**config.mk**
```make
export PLATFORM = ihp-sg13g2
export DESIGN_NAME = frame_filler
export DESIGN_NICKNAME = d
export VERILOG_FILES = /design/src/rtl/frame_filler.sv
export SDC_FILE = /design/constraint.sdc
export NUM_CORES = 1
export LEC_CHECK = 0
export BUFFER_PORTS_ARGS = -buffer_cell sg13g2_buf_1
export CAP_MARGIN = 30
export CELL_PAD_IN_SITES_DETAIL_PLACEMENT = 0
export CELL_PAD_IN_SITES_GLOBAL_PLACEMENT = 2
export CORE_UTILIZATION = 23
export CTS_CLUSTER_DIAMETER = 60
export DETAILED_ROUTE_END_ITERATION = 8
export PLACE_DENSITY = 0.91
export SLEW_MARGIN = 10
export SYNTH_ARGS = -nofsm -noshare
export SYNTH_HDL_FRONTEND = slang
export SYNTH_SLANG_ARGS = --single-unit
export TNS_END_PERCENT = 50
```
**constraint.sdc**
```tcl
create_clock -name clk -period 1.3 [get_ports clk]
set_input_delay 0.26 -clock clk [delete_from_list [all_inputs] [get_ports clk]]
set_output_delay 0.26 -clock clk [all_outputs]
set_load 0.03 [all_outputs]
```
**src/rtl/frame_filler.sv**
```systemverilog
// frame_filler: fills a frame buffer with one solid colour. Each pixel is
// 32 bits {8'h00, color}. The frame is written as 8-pixel DRAM bursts: one
// address push plus two 128-bit write-data beats of 4 pixels each.
//
// Ports:
//   clk, rst            clock, synchronous active-high reset
//   valid, color, frame fill request, RGB colour, frame byte base address
//   ready               high only while idle (request accepted when valid)
//   af_full, wdf_full   DRAM address / write-data FIFO full flags
//   af_wr_en, af_addr_din                 address FIFO push and address
//   wdf_wr_en, wdf_din, wdf_mask_din      data FIFO push, data, byte mask
//   fill_cycles         (only with FRAME_FILLER_PERF_EN) busy-cycle count
//                       of the current or most recent fill
//
// Optional build macro: FRAME_FILLER_PERF_EN adds the fill_cycles counter.
// FRAME_W / FRAME_H default to the 800x600 frame; they only exist so the
// geometry can be shrunk. FRAME_W must be a multiple of 8.
module frame_filler #(
    parameter int FRAME_W = 800,
    parameter int FRAME_H = 600
) (
    input  logic         clk,
    input  logic         rst,
    input  logic         valid,
    input  logic [23:0]  color,
    input  logic [31:0]  frame,
    output logic         ready,
    input  logic         af_full,
    input  logic         wdf_full,
    output logic         af_wr_en,
    output logic [30:0]  af_addr_din,
    output logic         wdf_wr_en,
    output logic [127:0] wdf_din,
    output logic [15:0]  wdf_mask_din
`ifdef FRAME_FILLER_PERF_EN
    ,
    output logic [31:0]  fill_cycles
`endif
);

    localparam logic [9:0] X_LAST = 10'(FRAME_W - 8);
    localparam logic [9:0] Y_LAST = 10'(FRAME_H - 1);

    typedef enum logic [1:0] {
        IDLE  = 2'd0,
        BEAT0 = 2'd1,
        BEAT1 = 2'd2
    } state_t;

    state_t      state, state_nxt;
    logic [9:0]  x, y;
    logic [23:0] color_r;
    logic [5:0]  frame_r;
    logic        accept;
    logic        beat1_done;
    logic        last_burst;

    assign last_burst = (x == X_LAST) && (y == Y_LAST);

    always_comb begin
        state_nxt  = state;
        ready      = 1'b0;
        af_wr_en   = 1'b0;
        wdf_wr_en  = 1'b0;
        accept     = 1'b0;
        beat1_done = 1'b0;
        case (state)
            IDLE: begin
                ready = 1'b1;
                if (valid) begin
                    accept    = 1'b1;
                    state_nxt = BEAT0;
                end
            end
            BEAT0: begin
                // Address and first data beat go out together, so both
                // FIFOs must have room before either is pushed.
                if (!af_full && !wdf_full) begin
                    af_wr_en  = 1'b1;
                    wdf_wr_en = 1'b1;
                    state_nxt = BEAT1;
                end
            end
            BEAT1: begin
                if (!wdf_full) begin
                    wdf_wr_en  = 1'b1;
                    beat1_done = 1'b1;
                    state_nxt  = last_burst ? IDLE : BEAT0;
                end
            end
            default: state_nxt = IDLE;
        endcase
    end

    always_ff @(posedge clk) begin
        if (rst) begin
            state   <= IDLE;
            x       <= '0;
            y       <= '0;
            color_r <= '0;
            frame_r <= '0;
        end else begin
            state <= state_nxt;
            if (accept) begin
                color_r <= color;
                frame_r <= frame[27:22];
                x       <= '0;
                y       <= '0;
            end else if (beat1_done) begin
                if (x == X_LAST) begin
                    x <= '0;
                    y <= y + 10'd1;
                end else begin
                    x <= x + 10'd8;
                end
            end
        end
    end

    // x[2:0] is always zero: one address covers an 8-pixel burst.
    assign af_addr_din  = {6'b0, frame_r, y, x[9:3], 2'b00};
    assign wdf_din      = {4{8'h00, color_r}};
    assign wdf_mask_din = 16'h0000;

`ifdef FRAME_FILLER_PERF_EN
    always_ff @(posedge clk) begin
        if (rst)
            fill_cycles <= '0;
        else if (accept)
            fill_cycles <= '0;
        else if (state != IDLE)
            fill_cycles <= fill_cycles + 32'd1;
    end
`endif

endmodule
```
==> run_summary.xml, run 1 <==
<?xml version="1.0" encoding="UTF-8"?>
<metrics>
  <group name="power_and_ir_drop">
    <metric name="power.density" unit="nW/µm²">567</metric>
    <metric name="ir_worst_vdd" unit="mV">5.15</metric>
    <metric name="power.static_leakage" unit="nW">989</metric>
  </group>
  <group name="clock_tree">
    <metric name="worst_skew_pair.late_latency" unit="ps">180</metric>
    <metric name="clk_root_buffer_cell" unit="">sg13g2_buf_8</metric>
    <metric name="clock_sink_count" unit="">49</metric>
    <metric name="tritoncts" unit="">done</metric>
    <metric name="path_clk_slew" unit="ps">30</metric>
    <metric name="ctsLongestPathBuffers" unit="">2</metric>
    <metric name="cts_buffers" unit="">9</metric>
    <metric name="cts.htree.levels" unit="">3</metric>
  </group>
  <group name="drt">
    <metric name="drcViolationCount" unit="">0</metric>
    <metric name="dr.first_iter.drc_count" unit="">92</metric>
    <metric name="route.final.wire_length" unit="µm">13300</metric>
    <metric name="drt.antenna.violating_nets" unit="">0</metric>
    <metric name="viasPerCell" unit="">4.43</metric>
    <metric name="routed-via-count" unit="">2438</metric>
    <metric name="drtPass1Iterations" unit="">4</metric>
    <metric name="avgRoutedWirePerCell" unit="µm">24.2</metric>
  </group>
  <group name="sta">
    <metric name="final_setup_violation_count" unit="">0</metric>
    <metric name="timing.max_slew.rel_slack" unit="">0.876</metric>
    <metric name="setup_repair_after_global_routing_missed_its_margin" unit="">no</metric>
    <metric name="maxSlewViolCount" unit="">0</metric>
    <metric name="timing_hold_violations_final" unit="">0</metric>
    <metric name="final.period_utilization" unit="">0.921</metric>
    <metric name="finClkSkew" unit="ps">2.50</metric>
    <metric name="timing_worst_slew_pin_value" unit="ps">311</metric>
    <metric name="fanout_violations" unit="">0</metric>
    <metric name="min_period" unit="ps">1200</metric>
    <metric name="fmaxAchievable" unit="MHz">835</metric>
  </group>
  <group name="critical_path">
    <metric name="reg_to_reg_start" unit="">y[2]</metric>
    <metric name="criticalPathCategory" unit="">register to register</metric>
    <metric name="timing.critical_path.arrival" unit="ps">1260</metric>
    <metric name="timing.critical_path.required" unit="ps">1360</metric>
    <metric name="crit_path_end_kind" unit="">register</metric>
    <metric name="cp_max_fo" unit="">5</metric>
    <metric name="setup.worst_path.start_class" unit="">register</metric>
    <metric name="startpoint" unit="">y[2]</metric>
  </group>
  <group name="cells_and_area">
    <metric name="commonest_non_fill_non_tap_cells_in_the_layout" unit="">sg13g2_buf_1 (177), sg13g2_nand2_1 (68), sg13g2_tielo (56)</metric>
    <metric name="fill_cells" unit="">1529</metric>
    <metric name="fin_area" unit="µm²">6560</metric>
    <metric name="drive_gt1_frac" unit="">0.0382</metric>
    <metric name="insertedDiodeCount" unit="">0</metric>
    <metric name="layout.cells.most_common" unit="">sg13g2_buf_1</metric>
    <metric name="final_cells" unit="">550</metric>
    <metric name="finalNetCount" unit="">606</metric>
    <metric name="layout-area-overhead-vs-synth" unit="%">25.2</metric>
  </group>
  <group name="global_routing">
    <metric name="grtUsageTotal" unit="">0.0502</metric>
    <metric name="globalRouteOverflowTotal" unit="">0</metric>
    <metric name="maximum_number_of_pins_on_one_net_before_global_route_repair" unit="">9</metric>
    <metric name="grt_pass1_vias" unit="">2568</metric>
    <metric name="grt_antenna_before_repair" unit="">0</metric>
    <metric name="grt_pass1_wl" unit="µm">19200</metric>
  </group>
  <group name="placement">
    <metric name="placedCellCount" unit="">535</metric>
    <metric name="place_congestion" unit="">0.491</metric>
    <metric name="io_buffer_count" unit="">156</metric>
    <metric name="placement.cell_area" unit="µm²">6300</metric>
    <metric name="post-dp-hpwl" unit="µm">11500</metric>
  </group>
  <group name="floorplan">
    <metric name="fp.dieH" unit="µm">186</metric>
    <metric name="die_w" unit="µm">186</metric>
    <metric name="tap_cells" unit="">0</metric>
    <metric name="core_area" unit="µm²">22100</metric>
    <metric name="die_area" unit="µm²">34600</metric>
    <metric name="initial_utilization" unit="">0.237</metric>
    <metric name="io_pins" unit="">239</metric>
    <metric name="row_count" unit="">39</metric>
  </group>
  <group name="min_path">
    <metric name="hold_path.startpoint" unit="">color[16]</metric>
    <metric name="worst_hold_path_type" unit="">primary input to register</metric>
  </group>
  <group name="yosys">
    <metric name="top_post_synthesis_cells_by_area" unit="">sg13g2_dfrbpq_1 (46%), sg13g2_buf_1 (20%), sg13g2_nand2_1 (9.6%)</metric>
    <metric name="postSynthAreaPerCell" unit="µm²">13.4</metric>
    <metric name="ys_warns" unit="">1</metric>
    <metric name="netlist.area_leader.share" unit="">0.458</metric>
    <metric name="synth_area_leader_cell" unit="">sg13g2_dfrbpq_1</metric>
    <metric name="synth_area" unit="µm²">5240</metric>
    <metric name="ys_seq_elements" unit="">49</metric>
    <metric name="seq_area_frac_synth" unit="">0.458</metric>
    <metric name="synth.distinct_cells" unit="">29</metric>
    <metric name="syn_inst" unit="">391</metric>
  </group>
  <group name="job">
    <metric name="cap_viol_max_count" unit="">0</metric>
  </group>
  <group name="run_status">
    <metric name="outcome" unit="">finished clean</metric>
  </group>
</metrics>
[worst max-delay path, cell delays in order (launching register included)]
cell             delay, ps
sg13g2_dfrbpq_1        210
sg13g2_and3_1          170
sg13g2_nand4_1         250
sg13g2_nor4_1          240
sg13g2_mux2_1          200
[metal layers]
| metal | up-vias | track usage | wire length, µm |
|---|---|---|---|
| Metal4 | 0 | 0 | 90 |
| Metal2 | 1045 | 0.127 | 7280 |
| Metal5 | - | 0 | 0 |
| Metal1 | 1380 | - | - |
| Metal3 | 13 | 0.0784 | 5960 |
[synth_stat cells (all sizes together)]
master and count:
xnor2 2, a21oi 35, buf 143, nor4 4
mux2 11, tiehi 1, tielo 1, a21o 3
nor2 21, dfrbpq 49, xor2 2, nor2b 2
nand3 7, and3 1, inv 8, nand3b 3
nand2 69, nand2b 2, nor3 9, o21ai 2
and2 11, or4 1, nand4 4
[power by group]
part / switching (W) / internal (W) / total, W
Clock: 0.000407 / 0.000526 / 0.000934
Sequential: 0.0000385 / 0.00212 / 0.00216
Combinational: 0.000482 / 0.000139 / 0.000622
Total: 0.000928 / 0.00279 / 0.00372
[final cells by class]
class	instances	area [µm²]	share of cell area
tie cells	105	762	0.116
flip-flops and latches	49	2400	0.366
multi-input cells	189	1740	0.265
clock inverters	7	38.1	0.00581
inverters	8	43.5	0.00664
repair buffers	183	1360	0.208
clock buffers	9	212	0.0324
[through the flow]
step | utilization | power, W | setup TNS (ps) | setup WS [ps] | hold slack [ps]
floorplan | - | 0.00268 | 0 | 143 | 366
global placement | 0.284 | 0.00279 | 0 | 119 | 286
detailed placement | 0.285 | 0.00280 | -506 | -78.5 | 290
CTS | 0.296 | 0.00376 | 0 | 15.4 | 231
global route | 0.296 | 0.00388 | 0 | 8.24 | 233
finish | 0.296 | 0.00372 | 0 | 103 | 243
[kinds of logic after synthesis]
kind of cell              after synthesis  share of synthesized area
AOI/OAI and AO/OA                      40                     0.0724
xor gates and xnor gates                4                     0.0111
buffers and inverters                 151                      0.208
DFF                                    49                      0.458
muxes                                  11                     0.0381
other                                   2                    0.00277
and+or+nand+nor                       134                      0.209
[state kept, by name, summed over array words and instances, names as in the netlist]
| register | cells |
|---|---|
| y | 10 |
| color_r | 24 |
| frame_r | 6 |
| x | 7 |
| state | 2 |
[worst paths after layout]
kind	to	cells past startpoint	slack (ps)
max	y[9]	4	100
min	color_r[16]	3	240
max reg2reg	y[9]	4	100
min reg2reg	frame_r[2]	2	290
[what timing repair did]
action / CTS / global route
resized for setup: 2 / 2
hold buffers: 0 / 0
setup endpoints to repair: 8 / 9
setup buffers: 0 / 0
Power figures use the tool's default switching activity.
==> run 2: changes to the inputs <==
ABC_AREA = 1   (was unset)
CORE_MARGIN = 24   (was unset)
CORE_UTILIZATION = 22   (was 23)
==> run 2 against run 1 <==
  * Setup slack gained 36 ps
  * Synthesized area down 5.1%
  * Utilization decreased by 1.2 points
  * Global-route usage is 0.45 points lower
  * Total power is 5.0% higher
  * Clock skew about the same
  * Critical path depth up 3
  * Worst hold slack lost 37 ps
  * Largest cell class unchanged
==> run_summary.xml, run 2 <==
<?xml version="1.0" encoding="UTF-8"?>
<metrics>
  <group name="run_status">
    <metric name="outcome" unit="">finished clean</metric>
  </group>
  <group name="critical_path">
    <metric name="cp_max_fo" unit="">5</metric>
    <metric name="timing.critical_path.arrival" unit="ps">1220</metric>
    <metric name="criticalPathCategory" unit="">register to register</metric>
    <metric name="crit_path_end_kind" unit="">register</metric>
    <metric name="timing.critical_path.required" unit="ps">1360</metric>
    <metric name="setup.worst_path.start_class" unit="">register</metric>
  </group>
  <group name="cells_and_area">
    <metric name="insertedDiodeCount" unit="">0</metric>
    <metric name="drive_gt1_frac" unit="">0.0424</metric>
    <metric name="largest-register" unit="">color_r</metric>
    <metric name="multi_input_comb_area" unit="µm²">1270</metric>
    <metric name="largest_register_ffs" unit="">24</metric>
    <metric name="layout-area-overhead-vs-synth" unit="%">26.4</metric>
    <metric name="commonest_non_fill_non_tap_cells_in_the_layout" unit="">sg13g2_buf_1 (175), sg13g2_inv_1 (56), sg13g2_tielo (56)</metric>
    <metric name="regArea" unit="µm²">2400</metric>
    <metric name="layout.cells.most_common" unit="">sg13g2_buf_1</metric>
    <metric name="fill_cells" unit="">1544</metric>
    <metric name="finalNetCount" unit="">599</metric>
    <metric name="top_regs" unit="">color_r (24), y (10), x (7)</metric>
  </group>
  <group name="floorplan">
    <metric name="io_pins" unit="">239</metric>
    <metric name="fp.dieH" unit="µm">198</metric>
    <metric name="die_w" unit="µm">198</metric>
    <metric name="row_count" unit="">39</metric>
    <metric name="core_area" unit="µm²">22100</metric>
    <metric name="tap_cells" unit="">0</metric>
    <metric name="die_area" unit="µm²">39300</metric>
    <metric name="initial_utilization" unit="">0.224</metric>
  </group>
  <group name="power_and_ir_drop">
    <metric name="internal_power" unit="W">0.00284</metric>
    <metric name="comb_power_share" unit="">0.197</metric>
    <metric name="p_sw_frac" unit="">0.272</metric>
    <metric name="power.density" unit="nW/µm²">621</metric>
    <metric name="power_frac_clock" unit="">0.237</metric>
    <metric name="power.static_leakage" unit="nW">1010</metric>
    <metric name="pwr-share-seq" unit="">0.566</metric>
    <metric name="reported_net_switching_power" unit="W">0.00106</metric>
    <metric name="ir_worst_vdd" unit="mV">4.51</metric>
  </group>
  <group name="global_routing">
    <metric name="grt_pass1_vias" unit="">2486</metric>
    <metric name="globalRouteOverflowTotal" unit="">0</metric>
    <metric name="grt_pass1_wl" unit="µm">19200</metric>
    <metric name="grtUsageTotal" unit="">0.0458</metric>
    <metric name="maximum_number_of_pins_on_one_net_before_global_route_repair" unit="">9</metric>
    <metric name="grt_antenna_before_repair" unit="">0</metric>
  </group>
  <group name="sta">
    <metric name="timing_worst_slew_pin_value" unit="ps">183</metric>
    <metric name="min_period" unit="ps">1160</metric>
    <metric name="setup_tns" unit="ps">0</metric>
    <metric name="timing.max_slew.rel_slack" unit="">0.927</metric>
    <metric name="timing_hold_violations_final" unit="">0</metric>
    <metric name="maxSlewViolCount" unit="">0</metric>
    <metric name="fanout_violations" unit="">0</metric>
    <metric name="setup_repair_after_global_routing_missed_its_margin" unit="">no</metric>
    <metric name="final_setup_violation_count" unit="">0</metric>
    <metric name="fmaxAchievable" unit="MHz">862</metric>
    <metric name="final.period_utilization" unit="">0.893</metric>
    <metric name="finClkSkew" unit="ps">2.04</metric>
    <metric name="hold_slack" unit="ps">206</metric>
  </group>
  <group name="yosys">
    <metric name="postSynthAreaPerCell" unit="µm²">13.0</metric>
    <metric name="synth.cells.most_frequent" unit="">sg13g2_buf_1 (139), sg13g2_dfrbpq_1 (49), sg13g2_inv_1 (49)</metric>
    <metric name="netlist.area_leader.share" unit="">0.483</metric>
    <metric name="synth.distinct_cells" unit="">21</metric>
    <metric name="syn_inst" unit="">382</metric>
    <metric name="ys_warns" unit="">1</metric>
    <metric name="synth_most_common_cell" unit="">sg13g2_buf_1</metric>
    <metric name="seq_area_frac_synth" unit="">0.483</metric>
    <metric name="synth_ff_type" unit="">sg13g2_dfrbpq_1</metric>
    <metric name="top_post_synthesis_cells_by_area" unit="">sg13g2_dfrbpq_1 (48%), sg13g2_buf_1 (20%), sg13g2_a21oi_1 (6.0%)</metric>
    <metric name="ys_seq_elements" unit="">49</metric>
    <metric name="synth_area_leader_cell" unit="">sg13g2_dfrbpq_1</metric>
    <metric name="synth_area" unit="µm²">4970</metric>
  </group>
  <group name="drt">
    <metric name="viasPerCell" unit="">4.34</metric>
    <metric name="route.final.wire_length" unit="µm">13700</metric>
    <metric name="dr.first_iter.drc_count" unit="">84</metric>
    <metric name="metal4WireLength" unit="µm">74</metric>
    <metric name="drtPass1Iterations" unit="">4</metric>
    <metric name="total_metal3_wirelength_after_detailed_routing" unit="µm">6830</metric>
    <metric name="avgRoutedWirePerCell" unit="µm">25.2</metric>
    <metric name="route.layer.metal2.wl" unit="µm">6780</metric>
    <metric name="drcViolationCount" unit="">0</metric>
    <metric name="routed-via-count" unit="">2356</metric>
    <metric name="drt.antenna.violating_nets" unit="">0</metric>
  </group>
  <group name="clock_tree">
    <metric name="post_cts_setup_driven_buffer_insertion_count" unit="">0</metric>
    <metric name="clk_root_buffer_cell" unit="">sg13g2_buf_8</metric>
    <metric name="postCtsResizedCells" unit="">0</metric>
    <metric name="tritoncts" unit="">done</metric>
    <metric name="ctsLongestPathBuffers" unit="">2</metric>
    <metric name="path_clk_slew" unit="ps">30</metric>
    <metric name="clock_sink_count" unit="">49</metric>
    <metric name="cts_hold_buffers" unit="">0</metric>
    <metric name="worst_skew_pair.late_latency" unit="ps">180</metric>
    <metric name="cts.htree.levels" unit="">3</metric>
    <metric name="cts_buffers" unit="">9</metric>
  </group>
  <group name="placement">
    <metric name="post-dp-hpwl" unit="µm">12200</metric>
    <metric name="place_congestion" unit="">0.630</metric>
    <metric name="io_buffer_count" unit="">156</metric>
  </group>
  <group name="job">
    <metric name="cap_viol_max_count" unit="">0</metric>
  </group>
  <group name="min_path">
    <metric name="worst_hold_path_type" unit="">primary input to register</metric>
  </group>
</metrics>
-- run 2: final cells by class --
| type | instances | area share |
|---|---|---|
| clock buffers | 9 | 0.0338 |
| clock inverters | 7 | 0.00606 |
| inverters | 50 | 0.0442 |
| multi-input cells | 142 | 0.202 |
| flip-flops and latches | 49 | 0.382 |
| tie cells | 105 | 0.121 |
| repair buffers | 181 | 0.211 |
-- run 2: worst max-delay path, cell delays in order, from the launching register on --
cell and delay (ps):
sg13g2_dfrbpq_1 200, sg13g2_nand2_1 110, sg13g2_nor2_1 110, sg13g2_nand3_1 140, sg13g2_nor3_2 200, sg13g2_nand3_1 130, sg13g2_nand2_1 50, sg13g2_nor2b_2 90
-- run 2: power by group through the flow --
stage / sequential (W) / clock [W] / combinational (W)
4_1_cts: 0.00221 / 0.000964 / 0.000767
3_3_place_gp: 0.00222 / 0 / 0.000765
6_report: 0.00221 / 0.000924 / 0.000770
3_5_place_dp: 0.00223 / 0 / 0.000766
2_1_floorplan: 0.00230 / 0 / 0.000546
5_1_grt: 0.00222 / 0.00104 / 0.000831
-- run 2: metal layers --
layer | track usage | up-vias | part of all wire
Metal1 | - | 1326 | -
Metal2 | 0.104 | 1019 | 0.50
Metal3 | 0.0810 | 11 | 0.50
Metal4 | 0 | 0 | 0.0054
Metal5 | 0 | - | 0
-- run 2: logic make-up (layout without fill, tap and decap cells) --
logic type,after synthesis,in the layout,synth area share
AO/OA/AOI/OAI,65,65,0.119
buffers and inverters,189,247,0.259
other,2,105,0.00292
flip-flops,49,49,0.483
XOR/XNOR,1,1,0.00292
AND/OR/NAND/NOR,76,76,0.134
-- run 2: through the flow --
stage                     power [W]  utilization  instance area, µm²  instances  setup slack (ps)
after floorplan             0.00285            -                5720        485               118
after global placement      0.00299        0.272                6030        527              69.7
after detailed placement    0.00300        0.272                6030        527              62.9
after CTS                   0.00394        0.284                6280        543              79.2
after global routing        0.00409        0.284                6290        543              9.61
final                       0.00390        0.284                6290        543               139
-- run 2: final timing paths --
| kind | depth (start not counted) | startpoint | end | slack (ps) |
|---|---|---|---|---|
| worst max-delay path | 7 | y[0] | y[9] | 140 |
| worst min-delay path | 2 | rst | state[1] | 210 |
| worst max register to register | 7 | y[0] | y[9] | 140 |
| worst min register to register | 2 | frame_r[0] | frame_r[0] | 280 |
==> run 3: changes to the inputs <==
CORE_ASPECT_RATIO = 1.5   (was unset)
CORE_MARGIN = 20   (was 24)
==> run 3 against run 2 <==
  * Utilization increased by 0.76 points
  * Wire length decreased by 3.6%
  * Highest routed layer unchanged
  * Critical endpoint unchanged
  * Maximum frequency decreased by 1.7%
  * Final cell count increased by 0.92%
  * Global-route usage increased by 0.24 points
  * Sequential power about the same
  * Clock skew about the same
  * Critical path depth unchanged
==> run_summary.xml, run 3 (synthesis gave the netlist of run 2 again) <==
<?xml version="1.0" encoding="UTF-8"?>
<metrics>
  <group name="run_status">
    <metric name="outcome" unit="">finished clean</metric>
  </group>
  <group name="cells_and_area">
    <metric name="insertedDiodeCount" unit="">0</metric>
    <metric name="layout-area-overhead-vs-synth" unit="%">27.4</metric>
    <metric name="layout.cells.most_common" unit="">sg13g2_buf_1</metric>
    <metric name="commonest_non_fill_non_tap_cells_in_the_layout" unit="">sg13g2_buf_1 (183), sg13g2_inv_1 (56), sg13g2_tielo (56)</metric>
    <metric name="largest-register" unit="">color_r</metric>
    <metric name="top_regs" unit="">color_r (24), y (10), x (7)</metric>
    <metric name="largest_register_ffs" unit="">24</metric>
    <metric name="drive_gt1_frac" unit="">0.0365</metric>
    <metric name="finalNetCount" unit="">604</metric>
  </group>
  <group name="drt">
    <metric name="metal4WireLength" unit="µm">48</metric>
    <metric name="viasPerCell" unit="">4.30</metric>
    <metric name="drcViolationCount" unit="">0</metric>
    <metric name="total_metal3_wirelength_after_detailed_routing" unit="µm">6240</metric>
    <metric name="drtPass1Iterations" unit="">4</metric>
    <metric name="drt.antenna.violating_nets" unit="">0</metric>
    <metric name="avgRoutedWirePerCell" unit="µm">24.1</metric>
    <metric name="route.layer.metal2.wl" unit="µm">6910</metric>
    <metric name="routed-via-count" unit="">2356</metric>
    <metric name="highest_layer" unit="">Metal4</metric>
    <metric name="route.final.wire_length" unit="µm">13200</metric>
    <metric name="dr.first_iter.drc_count" unit="">74</metric>
  </group>
  <group name="critical_path">
    <metric name="crit_path_end_kind" unit="">register</metric>
    <metric name="cp_max_fo" unit="">6</metric>
    <metric name="critical_path.slowest_cell" unit="">sg13g2_dfrbpq_1</metric>
    <metric name="criticalPathCategory" unit="">register to register</metric>
    <metric name="crit_chain" unit="">nand2_1 &gt; nor2_2 &gt; nand3_1 &gt; nor3_2 &gt; nand3_1 &gt; nand2_1 &gt; nor2b_2</metric>
    <metric name="worst_path_largest_cell_delay" unit="ps">230</metric>
    <metric name="r2r_cells" unit="">7</metric>
    <metric name="timing.rr.end" unit="">y[9]</metric>
    <metric name="crit_buf_inv" unit="">0</metric>
    <metric name="reg_to_reg_start" unit="">x[3]</metric>
    <metric name="timing.critical_path.arrival" unit="ps">1240</metric>
    <metric name="setup.worst_path.start_class" unit="">register</metric>
    <metric name="timing.reg2reg.setup_slack" unit="ps">120</metric>
    <metric name="timing.critical_path.required" unit="ps">1360</metric>
    <metric name="startpoint" unit="">x[3]</metric>
    <metric name="path_delay_family" unit="">simple AND/OR/NAND/NOR gates</metric>
  </group>
  <group name="global_routing">
    <metric name="grt_pass1_wl" unit="µm">19000</metric>
    <metric name="grt_pass1_vias" unit="">2444</metric>
    <metric name="grtUsageTotal" unit="">0.0482</metric>
    <metric name="grt_antenna_before_repair" unit="">0</metric>
    <metric name="globalRouteOverflowTotal" unit="">0</metric>
    <metric name="maximum_number_of_pins_on_one_net_before_global_route_repair" unit="">9</metric>
  </group>
  <group name="sta">
    <metric name="final_setup_violation_count" unit="">0</metric>
    <metric name="fmaxAchievable" unit="MHz">847</metric>
    <metric name="min_period" unit="ps">1180</metric>
    <metric name="timing_hold_violations_final" unit="">0</metric>
    <metric name="finClkSkew" unit="ps">2.14</metric>
    <metric name="final.period_utilization" unit="">0.909</metric>
    <metric name="timing.max_slew.rel_slack" unit="">0.917</metric>
    <metric name="fanout_violations" unit="">0</metric>
    <metric name="hold_slack" unit="ps">231</metric>
    <metric name="maxSlewViolCount" unit="">0</metric>
    <metric name="setup_repair_after_global_routing_missed_its_margin" unit="">yes</metric>
    <metric name="timing_worst_slew_pin_value" unit="ps">208</metric>
  </group>
  <group name="clock_tree">
    <metric name="clock_sink_count" unit="">49</metric>
    <metric name="worst_skew_pair.late_latency" unit="ps">180</metric>
    <metric name="tritoncts" unit="">done</metric>
    <metric name="post_cts_setup_driven_buffer_insertion_count" unit="">0</metric>
    <metric name="clk_root_buffer_cell" unit="">sg13g2_buf_8</metric>
    <metric name="path_clk_slew" unit="ps">30</metric>
    <metric name="ctsLongestPathBuffers" unit="">2</metric>
    <metric name="cts_buffers" unit="">9</metric>
    <metric name="cts.htree.levels" unit="">3</metric>
  </group>
  <group name="floorplan">
    <metric name="initial_utilization" unit="">0.229</metric>
    <metric name="core_area" unit="µm²">21700</metric>
    <metric name="tap_cells" unit="">0</metric>
    <metric name="fp.dieH" unit="µm">224</metric>
    <metric name="die_area" unit="µm²">36500</metric>
    <metric name="io_pins" unit="">239</metric>
    <metric name="row_count" unit="">47</metric>
    <metric name="die_w" unit="µm">163</metric>
  </group>
  <group name="power_and_ir_drop">
    <metric name="power.static_leakage" unit="nW">976</metric>
    <metric name="total_power" unit="W">0.00391</metric>
    <metric name="power.density" unit="nW/µm²">617</metric>
    <metric name="ir_worst_vdd" unit="mV">6.32</metric>
  </group>
  <group name="min_path">
    <metric name="hold_path.startpoint" unit="">rst</metric>
    <metric name="timing.hold.worst_path_depth" unit="">2</metric>
    <metric name="worst_hold_path_type" unit="">primary input to register</metric>
    <metric name="holdPathEnd" unit="">state[1]</metric>
  </group>
  <group name="placement">
    <metric name="io_buffer_count" unit="">156</metric>
    <metric name="post-dp-hpwl" unit="µm">11400</metric>
    <metric name="place_congestion" unit="">0.566</metric>
  </group>
  <group name="job">
    <metric name="cap_viol_max_count" unit="">0</metric>
  </group>
</metrics>
## run 3: how the worst max path moves through the flow
stage                           end  slack (ps)  cells past startpoint
after floorplan                y[9]         120                      7
after global placement         y[4]          40                      8
after detailed placement       y[4]          40                      8
after CTS                 wdf_wr_en          90                      5
after global routing           y[9]          -5                      7
final                          y[9]         120                      7
## run 3: through the flow
step                setup TNS [ps]  setup WS [ps]  std cells  utilization  area, µm²
floorplan                        0            118        485            -       5720
global placement                 0           38.3        532        0.280       6080
detailed placement               0           36.8        532        0.280       6080
CTS                              0           89.3        548        0.291       6330
global route                 -5.31          -5.31        548        0.291       6340
finish                           0            119        548        0.291       6340
## run 3: timing repair
item	4_1_cts	5_1_grt
setup endpoints to repair	0	2
gates resized for setup	0	1
hold buffers	0	0
hold endpoints to repair	0	0
## run 3: power by group
part	switching (W)	total, W	internal, W
Combinational	0.000608	0.000775	0.000167
Sequential	0.0000506	0.00221	0.00216
Clock	0.000402	0.000929	0.000526
## run 3: area by class of cell
class | instances | area (µm²)
Fill cell | 1517 | 15400
Sequential cell | 49 | 2400
Timing Repair Buffer | 186 | 1380
Multi-Input combinational cell | 142 | 1270
Tie cell | 105 | 762
Inverter | 50 | 278
Clock buffer | 9 | 212
Clock inverter | 7 | 38.1
## run 3: per-layer routing
metal | up-vias | track usage
Metal5 | - | 0
Metal4 | 0 | 0
Metal3 | 10 | 0.0799
Metal2 | 1011 | 0.117
Metal1 | 1335 | -
